==> config.mk <==
export PLATFORM = ihp-sg13g2
export DESIGN_NAME = gprf_write_arbiter
export DESIGN_NICKNAME = d
export VERILOG_FILES = /design/src/rtl/gprf_write_arbiter.sv
export SDC_FILE = /design/constraint.sdc
export NUM_CORES = 1
export LEC_CHECK = 0
export BUFFER_PORTS_ARGS = -buffer_cell sg13g2_buf_2
export CAP_MARGIN = 20
export CORE_MARGIN = 20
export CORE_UTILIZATION = 50
export CTS_CLUSTER_DIAMETER = 60
export DETAILED_ROUTE_END_ITERATION = 8
export HOLD_SLACK_MARGIN = 0.06
export PLACE_DENSITY = 0.82
export SLEW_MARGIN = 30
export SYNTH_ARGS = -nofsm -noshare
export SYNTH_HDL_FRONTEND = slang
export SYNTH_SLANG_ARGS = --single-unit
==> constraint.sdc <==
create_clock -name clk -period 1.06 [get_ports clk]
set_input_delay 0.106 -clock clk [delete_from_list [all_inputs] [get_ports clk]]
set_output_delay 0.106 -clock clk [all_outputs]
set_load 0.1 [all_outputs]
==> src/rtl/gprf_write_arbiter.sv <==
// gprf_write_arbiter
// -----------------------------------------------------------------------------
// Sequencer and arbiter for the single write port of the 32x32 general-purpose
// register file. After reset it optionally sweeps $1..$31 to zero. It then
// shares the write port between the ALU writeback (A) and the load writeback
// (B) using valid/ready handshakes and round-robin arbitration.
//
// Build option:
//   GPRF_ARB_CLEAR_EN  defined   -> CLEAR state with the zeroing sweep exists.
//                      undefined -> reset goes straight to RUN; init_done is 1
//                                   from the first cycle after reset.
//
// Ports:
//   clk            single clock, rising-edge state updates
//   rst            synchronous, active-high reset
//   a_valid/a_addr/a_data/a_ready  ALU writeback request (a_ready combinational)
//   b_valid/b_addr/b_data/b_ready  load writeback request (b_ready combinational)
//   address_W      register file write address (registered)
//   write_data     register file write data (registered)
//   write_enable   register file write strobe (registered)
//   init_done      high once the clear sweep has finished (registered)
// -----------------------------------------------------------------------------
module gprf_write_arbiter #(
    parameter int NREQ_W = 5,
    parameter int DATA_W = 32
) (
    input  logic              clk,
    input  logic              rst,
    input  logic              a_valid,
    input  logic [NREQ_W-1:0] a_addr,
    input  logic [DATA_W-1:0] a_data,
    output logic              a_ready,
    input  logic              b_valid,
    input  logic [NREQ_W-1:0] b_addr,
    input  logic [DATA_W-1:0] b_data,
    output logic              b_ready,
    output logic [NREQ_W-1:0] address_W,
    output logic [DATA_W-1:0] write_data,
    output logic              write_enable,
    output logic              init_done
);

    // Round-robin pointer encoding: who won the most recent grant.
    localparam logic LAST_A = 1'b0;
    localparam logic LAST_B = 1'b1;

`ifdef GPRF_ARB_CLEAR_EN
    localparam logic [0:0] ST_CLEAR = 1'b0;
    localparam logic [0:0] ST_RUN   = 1'b1;

    logic [0:0]        state_r;
    logic [0:0]        state_nxt_s;
    logic [NREQ_W-1:0] clr_ptr_r;
    logic [NREQ_W-1:0] clr_ptr_nxt_s;
`endif

    logic              run_s;
    logic              grant_a_s;
    logic              grant_b_s;
    logic              last_r;
    logic              last_nxt_s;
    logic [NREQ_W-1:0] addr_r;
    logic [NREQ_W-1:0] addr_nxt_s;
    logic [DATA_W-1:0] data_r;
    logic [DATA_W-1:0] data_nxt_s;
    logic              we_r;
    logic              we_nxt_s;
    logic              init_r;
    logic              init_nxt_s;

`ifdef GPRF_ARB_CLEAR_EN
    assign run_s = (state_r == ST_RUN);
`else
    assign run_s = 1'b1;
`endif

    // Round-robin choice between the two requesters. Grants are withheld while
    // rst is high so that nothing is accepted on a reset edge.
    always_comb begin
        grant_a_s = 1'b0;
        grant_b_s = 1'b0;
        if (run_s && !rst) begin
            if (a_valid && b_valid) begin
                if (last_r == LAST_B) begin
                    grant_a_s = 1'b1;
                end else begin
                    grant_b_s = 1'b1;
                end
            end else begin
                grant_a_s = a_valid;
                grant_b_s = b_valid;
            end
        end else begin
            grant_a_s = 1'b0;
            grant_b_s = 1'b0;
        end
    end

    assign a_ready = grant_a_s;
    assign b_ready = grant_b_s;

    // Next value of the write port, round-robin pointer and sweep state.
    always_comb begin
        we_nxt_s   = 1'b0;
        addr_nxt_s = addr_r;
        data_nxt_s = data_r;
        last_nxt_s = last_r;
        init_nxt_s = init_r;
`ifdef GPRF_ARB_CLEAR_EN
        state_nxt_s   = state_r;
        clr_ptr_nxt_s = clr_ptr_r;
`endif
        // A write to $0 still completes the handshake but never strobes.
        if (grant_a_s) begin
            addr_nxt_s = a_addr;
            data_nxt_s = a_data;
            we_nxt_s   = (a_addr != {NREQ_W{1'b0}});
            last_nxt_s = LAST_A;
        end else if (grant_b_s) begin
            addr_nxt_s = b_addr;
            data_nxt_s = b_data;
            we_nxt_s   = (b_addr != {NREQ_W{1'b0}});
            last_nxt_s = LAST_B;
        end else begin
            we_nxt_s = 1'b0;
        end
`ifdef GPRF_ARB_CLEAR_EN
        // During the sweep no grant can be active, so the sweep owns the port.
        case (state_r)
            ST_CLEAR: begin
                we_nxt_s      = 1'b1;
                addr_nxt_s    = clr_ptr_r;
                data_nxt_s    = {DATA_W{1'b0}};
                clr_ptr_nxt_s = clr_ptr_r + {{(NREQ_W-1){1'b0}}, 1'b1};
                if (clr_ptr_r == {NREQ_W{1'b1}}) begin
                    state_nxt_s = ST_RUN;
                    init_nxt_s  = 1'b1;
                end else begin
                    state_nxt_s = ST_CLEAR;
                end
            end
            ST_RUN: begin
                state_nxt_s = ST_RUN;
            end
            default: begin
                state_nxt_s = ST_CLEAR;
            end
        endcase
`endif
    end

    // Register the write port, pointer and sweep state; reset drops any
    // in-flight write.
    always_ff @(posedge clk) begin
        if (rst) begin
            we_r   <= 1'b0;
            addr_r <= {NREQ_W{1'b0}};
            data_r <= {DATA_W{1'b0}};
            last_r <= LAST_B;
`ifdef GPRF_ARB_CLEAR_EN
            state_r   <= ST_CLEAR;
            clr_ptr_r <= {{(NREQ_W-1){1'b0}}, 1'b1};
            init_r    <= 1'b0;
`else
            init_r    <= 1'b1;
`endif
        end else begin
            we_r   <= we_nxt_s;
            addr_r <= addr_nxt_s;
            data_r <= data_nxt_s;
            last_r <= last_nxt_s;
            init_r <= init_nxt_s;
`ifdef GPRF_ARB_CLEAR_EN
            state_r   <= state_nxt_s;
            clr_ptr_r <= clr_ptr_nxt_s;
`endif
        end
    end

    assign address_W    = addr_r;
    assign write_data   = data_r;
    assign write_enable = we_r;
    assign init_done    = init_r;

endmodule

# Yosys cells after proc, flatten, opt, wreduce, memory -nomap -nowiden

Cells that the tools add are included.

Mux-type cells: 14
Reduce and logical (&&, ||, !) cells: 4

Operator list:

| operator           | number |
|---|---|
| 32-bit 2-to-1 mux  | 2 |
| 1-bit 2-to-1 mux   | 10 |
| 5-bit 2-to-1 mux   | 2 |
| 5-bit nonzero test | 2 |
| 2-bit nonzero test | 1 |
| 1-bit logical AND  | 1 |

Word-level logic and storage cells: 22
Register bits after elaboration: 39
Output and inout port bits: 41
Input bits: 78

# Depth between registers and ports, before layout

Gate-level depths: netlist of run 1.

Depth after elaboration: 5
Mapped depth: 5

# Worst setup path before layout of run 1

No wires, ideal clock.

Kind: register -> register
From: register last_r
To: register we_r, in the netlist write_enable
Arrival time: 1058 ps
Path slack: -118 ps
Data required time: 940 ps
Period minus slack after synthesis: 1178 ps
Cell stages (with the launch flop): 6
Library setup time: 120 ps
Cells stage by stage: dfrbpq_1 nand2b_1 buf_4 buf_4 and2_1 a21o_1

Elaborated cells between the ends (all ways): 8
Those cells by class: mux: 8

RTL lines:

| what                   | line | text |
|---|---|---|
| from (decl)            | 60   | `logic last_r;` |
| from (signal assigned) | 171  | `last_r <= last_nxt_s;` |
| 1-bit 2-to-1 mux       | 84   | `if (last_r == LAST_B) begin` |
| 1-bit 2-to-1 mux       | 83   | `if (a_valid && b_valid) begin` |
| 1-bit 2-to-1 mux       | 82   | `if (run_s && !rst) begin` |
| named net a_ready      | 32   | `output logic a_ready,` |
| 1-bit 2-to-1 mux       | 114  | `if (grant_a_s) begin` |
| to (signal assigned)   | 168  | `we_r <= we_nxt_s;` |
| to (decl)              | 66   | `logic we_r;` |

The timed path passes the listed nets, and every way through them passes these cells.
A chain may end at the register's enable or synchronous reset.

# Worst setup path in the final report of run 1

From: register last_r
To: register data_r[11], in the netlist write_data[11]

Word-level cells in the longest chain between the ends: 4
Elaborated cells between the ends (all ways): 8
Those cells by class: mux: 7; reduce/logical: 1

RTL lines:

| what                                                           | line | text |
|---|---|---|
| 1-bit 2-to-1 mux                                               | 84   |  |
| 1-bit 2-to-1 mux                                               | 83   |  |
| 1-bit 2-to-1 mux                                               | 82   |  |
| 32-bit 2-to-1 mux / 2-bit nonzero test (equally long branches) | -    |  |
| to (signal assigned)                                           | 158  | `data_r <= {DATA_W{1'b0}};` |
| to (signal assigned)                                           | 170  | `data_r <= data_nxt_s;` |
| to (decl)                                                      | 64   | `logic [DATA_W-1:0] data_r;` |

Parallel ways exist; a longest one is shown, timed or not.

==> summary.txt, run 1 <==
Clock network
  • Clock sinks: 39
  • Root Buffer: buf_4
  • Clock transition at the registers of the reported paths: 0.04 ns
  • Cts bufs inserted: 9
  • CTS H-tree lvls: 3
  • Clock tree buffer depth: 2
  • Clk Latency, worst-skew pair: 0.22 ns
  • CTS tree: built

Timing
  • Slew headroom: 91.0%
  • Actual slew at the worst max-slew pin: 0.225 ns
  • Max-slew violations: 0
  • FMAX: 1.01 GHz
  • Max-fanout violation count: 0
  • WHS: 0.125 ns
  • Unrepaired setup endpoints after global routing: yes
  • Period utilization: 93.6%
  • Post-layout minimum cycle time: 0.993 ns
  • Final Hold Viols: 0
  • Worst clock skew: 0.00196 ns
  • Setup violations, final: 0

Critical path
  • Critical Path Start: last_r
  • CP max stage delay: 0.20 ns
  • R2R Path Start: last_r
  • Slowest cell on crit path: dfrbpq_1
  • Buf/Inv on CP: 2
  • WP data arrival: 1.10 ns
  • Crit path capture type: flip-flop
  • Startpoint Class: flip-flop
  • Req. time, crit path: 1.17 ns
  • Critical-path cell list: nand2b_1, buf_4, buf_1, a221oi_1, or3_1
  • Crit-path leading delay family: simple AND/OR/NAND/NOR gates
  • Worst Setup Path Type: flip-flop to flip-flop
  • Crit path max fanout: 8

Die
  • Tapcells: 0
  • Die extent in y: 135 um
  • CORE AREA: 8620 um2
  • Chip Width: 135 um
  • Initial Util: 52.7%
  • Row count: 24
  • I/O pin total: 119
  • Die ar.: 18300 um2

Finish
  • Fillers: 422
  • Final Cell Area: 6240 um2
  • Share of cells above drive strength 1: 31.7%
  • Inserted Diodes: 0
  • Area delta synth->final: 37.4%
  • Nets: 539

Logic synthesis
  • Syn_area_per_cell: 16.6 um2
  • Yosys warning count: 1
  • Cell Area, Synth: 4540 um2
  • Cell type with the largest total area after synthesis: dfrbpq_1
  • Cells after synthesis: 273
  • Top cells by area, synth: dfrbpq_1, a221oi_1, and3_1
  • Top-count cell post-synth: nand2b_1
  • Post-synth top area share: 42.1%
  • Cell variety after synth: 20
  • Top cells by count, synth: nand2b_1, dfrbpq_1, a221oi_1, and2_1
  • Post-synthesis sequential area ratio: 42.1%
  • Top FF cell, synth: dfrbpq_1
  • Flops & latches, synth: 39

Detailed routing
  • Via Count: 2535
  • Drt total wl: 11500 um
  • TritonRoute pass-1 iters: 4
  • Drt drc: 0
  • Drt via density: 5.51
  • DRT iter0 DRCs: 177
  • DRT antenna net count: 0
  • Drt wl/cell: 25.0 um

Global routing
  • Vias in the first global route: 2641
  • Gr usage total: 8.53%
  • First-pass GRT wire length: 17000 um
  • Largest net degree at the start of global routing: 9
  • Grt ovf: 0
  • Initial antenna violation count: 0

Status
  • Status: finished clean

Placement
  • GPL Wtd Cong: 0.552
  • Placed cell area: 6080 um2
  • PortBufs: 117
  • Final HPWL DP: 9510 um

Min path
  • Hold Crit Class: input port to flip-flop
  • Hold Crit Start: b_valid

Power
  • LEAKAGE: 189 nW
  • Peak VDD IR: 4710 uV
  • PwrDens: 613 nW/um2
  • Final Power: 0.00382 W

Run
  • Max_cap viols: 0
-- final timing paths --
check | to | slack [ns] | depth (start not counted)
worst max-delay path | write_data[11] | 0.07 | 5
worst max register to register | write_data[11] | 0.07 | 5
worst min register to register | last_r | 0.39 | 2
worst min-delay path | last_r | 0.12 | 3
-- where the power goes --
part | switching, W | total, W | internal, W
Clock | 0.000316 | 0.000630 | 0.000313
Combinational | 0.000697 | 0.00102 | 0.000319
Sequential | 0.0000403 | 0.00218 | 0.00214
-- area by class of cell --
class,count,area [um2],share of cell area [%]
flip-flops and latches,39,1910,30.6
repair buffers,169,1590,25.5
tie cells,40,290,4.65
multi-input cells,199,2300,36.8
inverters,3,18.1,0.291
clock buffers,9,131,2.09
clock inverters,1,5.44,0.0872
-- flip-flops by register name, summed over array words and instances, names as in the netlist --
signal and count:
write_data 32, last_r 1, write_enable 1, address_W 5
-- metal layers --
layer / global-route usage, % / vias up / routed length [um]
Metal1: - / 1356 / -
Metal2: 22.8 / 1101 / 6250
Metal3: 12.4 / 78 / 4740
Metal4: 0.288 / 0 / 485
Metal5: 0 / - / 0
-- worst register-to-register path, stage delays in order, from the launching register on --
cell,delay (ns)
dfrbpq_1,0.20
nand2b_1,0.11
buf_4,0.11
buf_1,0.13
a221oi_1,0.19
or3_1,0.13
-- kinds of logic (layout without fill, tap and decap cells) --
logic type / after synthesis / count (layout) / synth area share [%]
other: 1 / 40 / 0.160
AO/OA/AOI/OAI: 40 / 40 / 12.6
flip-flops: 39 / 39 / 42.1
AND/OR/NAND/NOR: 159 / 159 / 37.8
buffers and inverters: 34 / 182 / 7.35
-- through the flow --
stage	instances	utilization, %	setup TNS, ns	worst slack, ns
after detailed placement	448	70.5	0	0.0375
after global routing	460	72.4	-0.00829	-0.00829
after global placement	448	70.5	0	0.0897
after CTS	460	72.2	0	0.0432
final	460	72.4	0	0.0675
after floorplan	312	-	0	0.0424
-- cell usage in the layout (no fill, tap or decap), types with 2 or more instances in the layout --
cell,count
buf_8,2
buf_2,127
dfrbpq_1,39
or3_1,37
nand2b_1,41
nor2b_2,2
tiehi,40
buf_1,35
buf_16,2
nor4_1,2
and3_1,37
buf_4,11
and2_1,37
inv_1,3
a221oi_1,38
-- timing repair --
item	4_1_cts	5_1_grt
endpoints found under the hold margin	0	1
pin swaps	0	6
resized for setup	0	1
hold buffers	0	1
endpoints found under the setup margin	1	8
setup buffers	2	0
(Power assumes the default switching activity.)
==> run 2: changes to the inputs <==
- PLACE_DENSITY: 0.82 -> default
- PLACE_DENSITY_LB_ADDON: default -> 0.15
==> run 2 against run 1 <==
Net effect:
- die area unchanged
- clock skew grew 0.0030 ns
- power up 0.17%
- routed wire length down 1.0%
- non-clock buffer count up 2
- worst hold slack gained 0.031 ns
==> summary.txt, run 2 (same netlist as run 1, synthesis figures left out) <==
Clock network
  • CTS H-tree lvls: 3 (unchanged)
  • Clock sinks: 39 (unchanged)
  • Root Buffer: buf_4 (unchanged)
  • Cts bufs inserted: 9 (unchanged)
  • Clock tree buffer depth: 2 (unchanged)
  • Clk Latency, worst-skew pair: 0.22 ns (about the same)
  • CTS tree: built (unchanged)
  • Clock transition at the registers of the reported paths: 0.04 ns (about the same)

Global routing
  • First-pass GRT wire length: 16500 um (was 17000 um)
  • Initial antenna violation count: 0 (unchanged)
  • Vias in the first global route: 2574 (was 2641)
  • Gr usage total: 8.34% (was 8.53%)
  • Largest net degree at the start of global routing: 9 (unchanged)
  • Grt ovf: 0 (unchanged)

Detailed routing
  • Via Count: 2456 (was 2535)
  • Drt drc: 0 (unchanged)
  • DRT iter0 DRCs: 167 (was 177)
  • Drt wl/cell: 24.6 um (was 25.0 um)
  • TritonRoute pass-1 iters: 4 (unchanged)
  • Drt total wl: 11400 um (was 11500 um)
  • DRT antenna net count: 0 (unchanged)
  • Drt via density: 5.32 (was 5.51)

Finish
  • Max FFs per register: 32 (unchanged)
  • Post-layout util: 72.3% (was 72.4%)
  • Area delta synth->final: 37.4% (about the same)
  • Highest-count cells in the layout ignoring fill and taps: buf_2, nand2b_1, tiehi (unchanged)
  • Nets: 541 (was 539)
  • Multi-input gate area: 2300 um2 (about the same)
  • Most common cell after layout, fill and taps aside: buf_2 (unchanged)
  • Register area: 1910 um2 (about the same)
  • Inserted Diodes: 0 (unchanged)
  • Fillers: 455 (was 422)
  • Final Cell Area: 6240 um2 (about the same)
  • Share of cells above drive strength 1: 32.5% (was 31.7%)

Min path
  • Hold Crit Class: input port to flip-flop (unchanged)

Timing
  • FMAX: 0.987 GHz (was 1.01 GHz)
  • Period utilization: 95.6% (was 93.6%)
  • Max-slew violations: 0 (unchanged)
  • Slew headroom: 90.9% (was 91.0%)
  • Final Hold Viols: 0 (unchanged)
  • Max-fanout violation count: 0 (unchanged)
  • Post-layout minimum cycle time: 1.01 ns (was 0.993 ns)
  • Unrepaired setup endpoints after global routing: yes (unchanged)
  • Fin Setup TNS: 0 ns (unchanged)
  • Setup violations, final: 0 (unchanged)
  • Worst clock skew: 0.00493 ns (was 0.00196 ns)
  • Actual slew at the worst max-slew pin: 0.228 ns (was 0.225 ns)
  • WHS: 0.156 ns (was 0.125 ns)

Critical path
  • Slowest cell on crit path: dfrbpq_2 (was dfrbpq_1)
  • Startpoint Class: flip-flop (unchanged)
  • Req. time, crit path: 1.16 ns (was 1.17 ns)
  • Crit-path leading delay family: buffers and inverters (was simple AND/OR/NAND/NOR gates)
  • Worst Setup Path Type: flip-flop to flip-flop (unchanged)
  • Crit path capture type: flip-flop (unchanged)
  • WP data arrival: 1.12 ns (was 1.10 ns)
  • Buf/Inv on CP: 2 (unchanged)
  • Critical-path cell list: nand2b_2, buf_2, buf_1, a221oi_1, or3_1 (was nand2b_1, buf_4, buf_1, a221oi_1, or3_1)
  • CP max stage delay: 0.19 ns (was 0.20 ns)
  • Crit path max fanout: 8 (unchanged)

Die
  • CORE AREA: 8620 um2 (unchanged)
  • Tapcells: 0 (unchanged)
  • Die extent in y: 135 um (unchanged)
  • I/O pin total: 119 (unchanged)
  • Row count: 24 (unchanged)
  • Initial Util: 52.7% (unchanged)
  • Die ar.: 18300 um2 (unchanged)
  • Chip Width: 135 um (unchanged)

Power
  • Peak VDD IR: 5070 uV (was 4710 uV)
  • PwrDens: 614 nW/um2 (was 613 nW/um2)
  • LEAKAGE: 181 nW (was 189 nW)

Run
  • Max_cap viols: 0 (unchanged)

Placement
  • Final HPWL DP: 9510 um (about the same)
  • Placed cell area: 6040 um2 (was 6080 um2)
  • GPL Wtd Cong: 0.538 (was 0.552)
  • PortBufs: 117 (unchanged)

Status
  • Status: finished clean (unchanged)
[run 2: timing repair]
item / in CTS / in global routing
resized for setup: 4 / 4
cloned: 0 / 0
hold endpoints to repair: 0 / 0
hold buffers: 0 / 0
pin swaps: 0 / 2
setup buffers: 2 / 0
endpoints found under the setup margin: 1 / 17
[run 2: report_power, final]
part	switching (W)	internal, W
registers	0.0000393	0.00214
clock network	0.000325	0.000314
logic	0.000696	0.000318
[run 2: final cells by class]
cell class / instances / share of cell area (%)
tie cells: 40 / 4.65
clock buffers: 9 / 2.09
flip-flops and latches: 39 / 30.7
repair buffers: 171 / 25.3
multi-input cells: 199 / 36.9
inverters: 3 / 0.291
clock inverters: 1 / 0.0873
[run 2: worst reg2reg max path, delay by kind of cell, from the launching register on]
family                 cells  stage delay [ns]
buffers and inverters      2             0.29
and+or+nand+nor            2             0.23
DFF                        1             0.19
AOI/OAI and AO/OA          1             0.18
[run 2: per-stage QoR]
step	std cells	worst slack [ns]	power, W
detailed placement	450	0.0452	0.00320
global placement	450	0.0933	0.00319
CTS	462	0.00471	0.00385
floorplan	312	0.0424	0.00291
finish	462	0.0470	0.00383
global route	462	-0.0146	0.00396
[run 2: worst paths after layout]
path / cells past startpoint / endpoint / slack, ns / startpoint
worst min-delay path: 3 / last_r / 0.16 / b_valid
worst max-delay path: 5 / write_data[25] / 0.05 / last_r
worst max register to register: 5 / write_data[25] / 0.05 / last_r
worst min register to register: 2 / write_data[5] / 0.40 / write_data[5]
[run 2: layer usage]
metal / part of all wire (%) / GRT usage (%) / vias to the layer above / wire length (um)
Metal2: 55 / 21.7 / 1032 / 6240
Metal3: 42 / 12.8 / 62 / 4730
Metal4: 3.5 / 0.0262 / 0 / 395
Metal5: 0 / 0 / - / 0
Metal1: - / - / 1362 / -
==> run 3: changes to the inputs <==
- ABC_CLOCK_PERIOD_IN_PS: default -> 1060
- PLACE_DENSITY_LB_ADDON: 0.15 -> 0.1
==> run 3 against run 2 <==
Net effect:
- register-to-register slack better by 0.06 ns
- die area unchanged
- final cell count fell by 0.22%
- core utilization decreased by 0.40 points
- worst setup slack better by 0.036 ns
- highest routed layer unchanged
==> summary.txt, run 3 (same netlist as run 1, synthesis figures left out) <==
Detailed routing
  • Via Count: 2496 (was 2456)
  • Drt wl/cell: 24.4 um (was 24.6 um)
  • Drt drc: 0 (unchanged)
  • DRT Metal2 WL: 6290 um (was 6240 um)
  • Drt via density: 5.41 (was 5.32)
  • TritonRoute pass-1 iters: 4 (unchanged)
  • Drt total wl: 11200 um (was 11400 um)
  • DRT antenna net count: 0 (unchanged)
  • Routed wl Metal4: 187 um (was 395 um)
  • Metal3 wire len: 4760 um (was 4730 um)
  • DRT iter0 DRCs: 212 (was 167)

Run
  • Max_cap viols: 0 (unchanged)

Global routing
  • Vias in the first global route: 2617 (was 2574)
  • Gr usage total: 8.52% (was 8.34%)
  • First-pass GRT wire length: 17000 um (was 16500 um)
  • Grt ovf: 0 (unchanged)
  • Largest net degree at the start of global routing: 9 (unchanged)
  • Initial antenna violation count: 0 (unchanged)

Finish
  • Share of cells above drive strength 1: 31.7% (was 32.5%)
  • Nets: 540 (was 541)
  • Area delta synth->final: 36.6% (was 37.4%)
  • Max FFs per register: 32 (unchanged)
  • Highest-count cells in the layout ignoring fill and taps: buf_2, nand2b_1, tiehi (unchanged)
  • Final Non-Filler Cells: 461 (was 462)
  • Most common cell after layout, fill and taps aside: buf_2 (unchanged)
  • Inserted Diodes: 0 (unchanged)

Timing
  • Fin Setup TNS: 0 ns (unchanged)
  • Post-layout minimum cycle time: 0.977 ns (was 1.01 ns)
  • Slew headroom: 89.7% (was 90.9%)
  • Min setup slack post-route: 0.0826 ns (was 0.0470 ns)
  • Setup violations, final: 0 (unchanged)
  • Worst clock skew: 0.00378 ns (was 0.00493 ns)
  • Actual slew at the worst max-slew pin: 0.258 ns (was 0.228 ns)
  • Period utilization: 92.2% (was 95.6%)
  • Max-slew violations: 0 (unchanged)
  • Unrepaired setup endpoints after global routing: no (was yes)
  • Max-fanout violation count: 0 (unchanged)
  • FMAX: 1.02 GHz (was 0.987 GHz)
  • Final Hold Viols: 0 (unchanged)

Critical path
  • Crit path capture type: output pin (was flip-flop)
  • Startpoint Class: flip-flop (unchanged)
  • Crit path max fanout: 8 (unchanged)
  • Worst Setup Path Type: flip-flop to output pin (was flip-flop to flip-flop)
  • Worst Setup EP: a_ready (was write_data[25])
  • Req. time, crit path: 0.95 ns (was 1.16 ns)
  • Critical Path Start: last_r (unchanged)
  • Slowest cell on crit path: dfrbpq_2 (unchanged)
  • Critical-path cell list: nand2b_1, buf_4, and2_2, buf_16 (was nand2b_2, buf_2, buf_1, a221oi_1, or3_1)
  • R2R Path End: write_data[15] (was write_data[25])
  • WP data arrival: 0.87 ns (was 1.12 ns)
  • R2R Path Start: last_r (unchanged)
  • CP max stage delay: 0.20 ns (was 0.19 ns)
  • R2R cell count: 5 (unchanged)
  • Setup slack, reg-to-reg: 0.11 ns (was 0.05 ns)

Power
  • Peak VDD IR: 5810 uV (was 5070 uV)
  • Final Power: 0.00383 W (about the same)
  • Switch Pwr: 0.00107 W (was 0.00106 W)
  • Pint: 0.00276 W (was 0.00277 W)
  • Fraction of power consumed by sequential logic: 56.8% (about the same)
  • Net switching share of the total power: 27.9% (was 27.7%)
  • Comb power frac: 26.2% (was 26.5%)
  • PwrDens: 617 nW/um2 (was 614 nW/um2)
  • Clk pwr share: 17.0% (was 16.7%)
  • LEAKAGE: 186 nW (was 181 nW)

Die
  • Tapcells: 0 (unchanged)
  • Die extent in y: 135 um (unchanged)
  • Die ar.: 18300 um2 (unchanged)
  • CORE AREA: 8620 um2 (unchanged)
  • Chip Width: 135 um (unchanged)
  • Initial Util: 52.7% (unchanged)
  • I/O pin total: 119 (unchanged)
  • Row count: 24 (unchanged)

Placement
  • GPL Wtd Cong: 0.533 (was 0.538)
  • PortBufs: 117 (unchanged)
  • Cells after DPL: 451 (was 450)
  • Final HPWL DP: 9360 um (was 9510 um)
  • Pre-CTS setup slack: 0.0134 ns (was 0.0452 ns)

Clock network
  • Cts bufs inserted: 9 (unchanged)
  • CTS tree: built (unchanged)
  • Clock sinks: 39 (unchanged)
  • CTS H-tree lvls: 3 (unchanged)
  • Clock tree buffer depth: 2 (unchanged)
  • Clk Latency, worst-skew pair: 0.22 ns (about the same)
  • Clock transition at the registers of the reported paths: 0.04 ns (about the same)
  • Root Buffer: buf_4 (unchanged)

Status
  • Status: finished clean (unchanged)

Min path
  • Hold Crit Class: input port to flip-flop (unchanged)
## run 3: cell count changes in the layout (fill, tap and decap cells not counted)
cell,previous run,this run
nand2b_2,1,0
buf_8,4,1
buf_1,36,38
buf_4,9,14
nand2b_1,40,41
buf_2,130,125
## run 3: critical path: cells and delay by family (launching register included)
kind	cells	cell delay, ns
flip-flops	1	0.20
buffers and inverters	2	0.22
AND/OR/NAND/NOR	2	0.23
## run 3: metal layers
layer	up-vias	track usage (%)	part of all wire [%]
Metal2	1094	22.2	56
Metal5	-	0	0
Metal4	0	0	1.7
Metal3	43	13.0	42
Metal1	1359	-	-
## run 3: stage by stage
| step | hold slack (ns) | area (um2) | util, % |
|---|---|---|---|
| after detailed placement | 0.328 | 6070 | 70.3 |
| final | 0.0980 | 6200 | 71.9 |
| after CTS | 0.0913 | 6200 | 71.9 |
| after global placement | 0.320 | 6070 | 70.3 |
| after floorplan | 0.239 | 4830 | - |
| after global routing | 0.0949 | 6200 | 71.9 |
## run 3: power groups by stage
stage	Clock [W]	Combinational (W)	Sequential (W)
global placement	0	0.000995	0.00220
detailed placement	0	0.00100	0.00220
floorplan	0	0.000282	0.00263
finish	0.000651	0.00100	0.00218
CTS	0.000671	0.00101	0.00218
global route	0.000729	0.00106	0.00219
## run 3: what timing repair did
item                       in CTS  in global routing
setup endpoints to repair       0                  1
setup buffers                   0                  0
hold buffers                    0                  0
resized for setup               0                  1
## run 3: layout make-up
class	instances	area, um2
clock buffer	9	131
clock inverter	1	5.44
fill	451	2420
inverter	3	18.1
multi-input combinational	199	2300
sequential	39	1910
tie	40	290
timing repair buffer	170	1550
## run 3: worst min-delay path by stage
stage / startpoint / endpoint / slack [ns] / depth (start not counted)
after floorplan: b_valid / last_r / 0.24 / 2
after global placement: rst / last_r / 0.32 / 2
after detailed placement: rst / last_r / 0.33 / 2
after CTS: rst / last_r / 0.09 / 2
after global routing: rst / last_r / 0.09 / 2
final: rst / last_r / 0.1 / 2
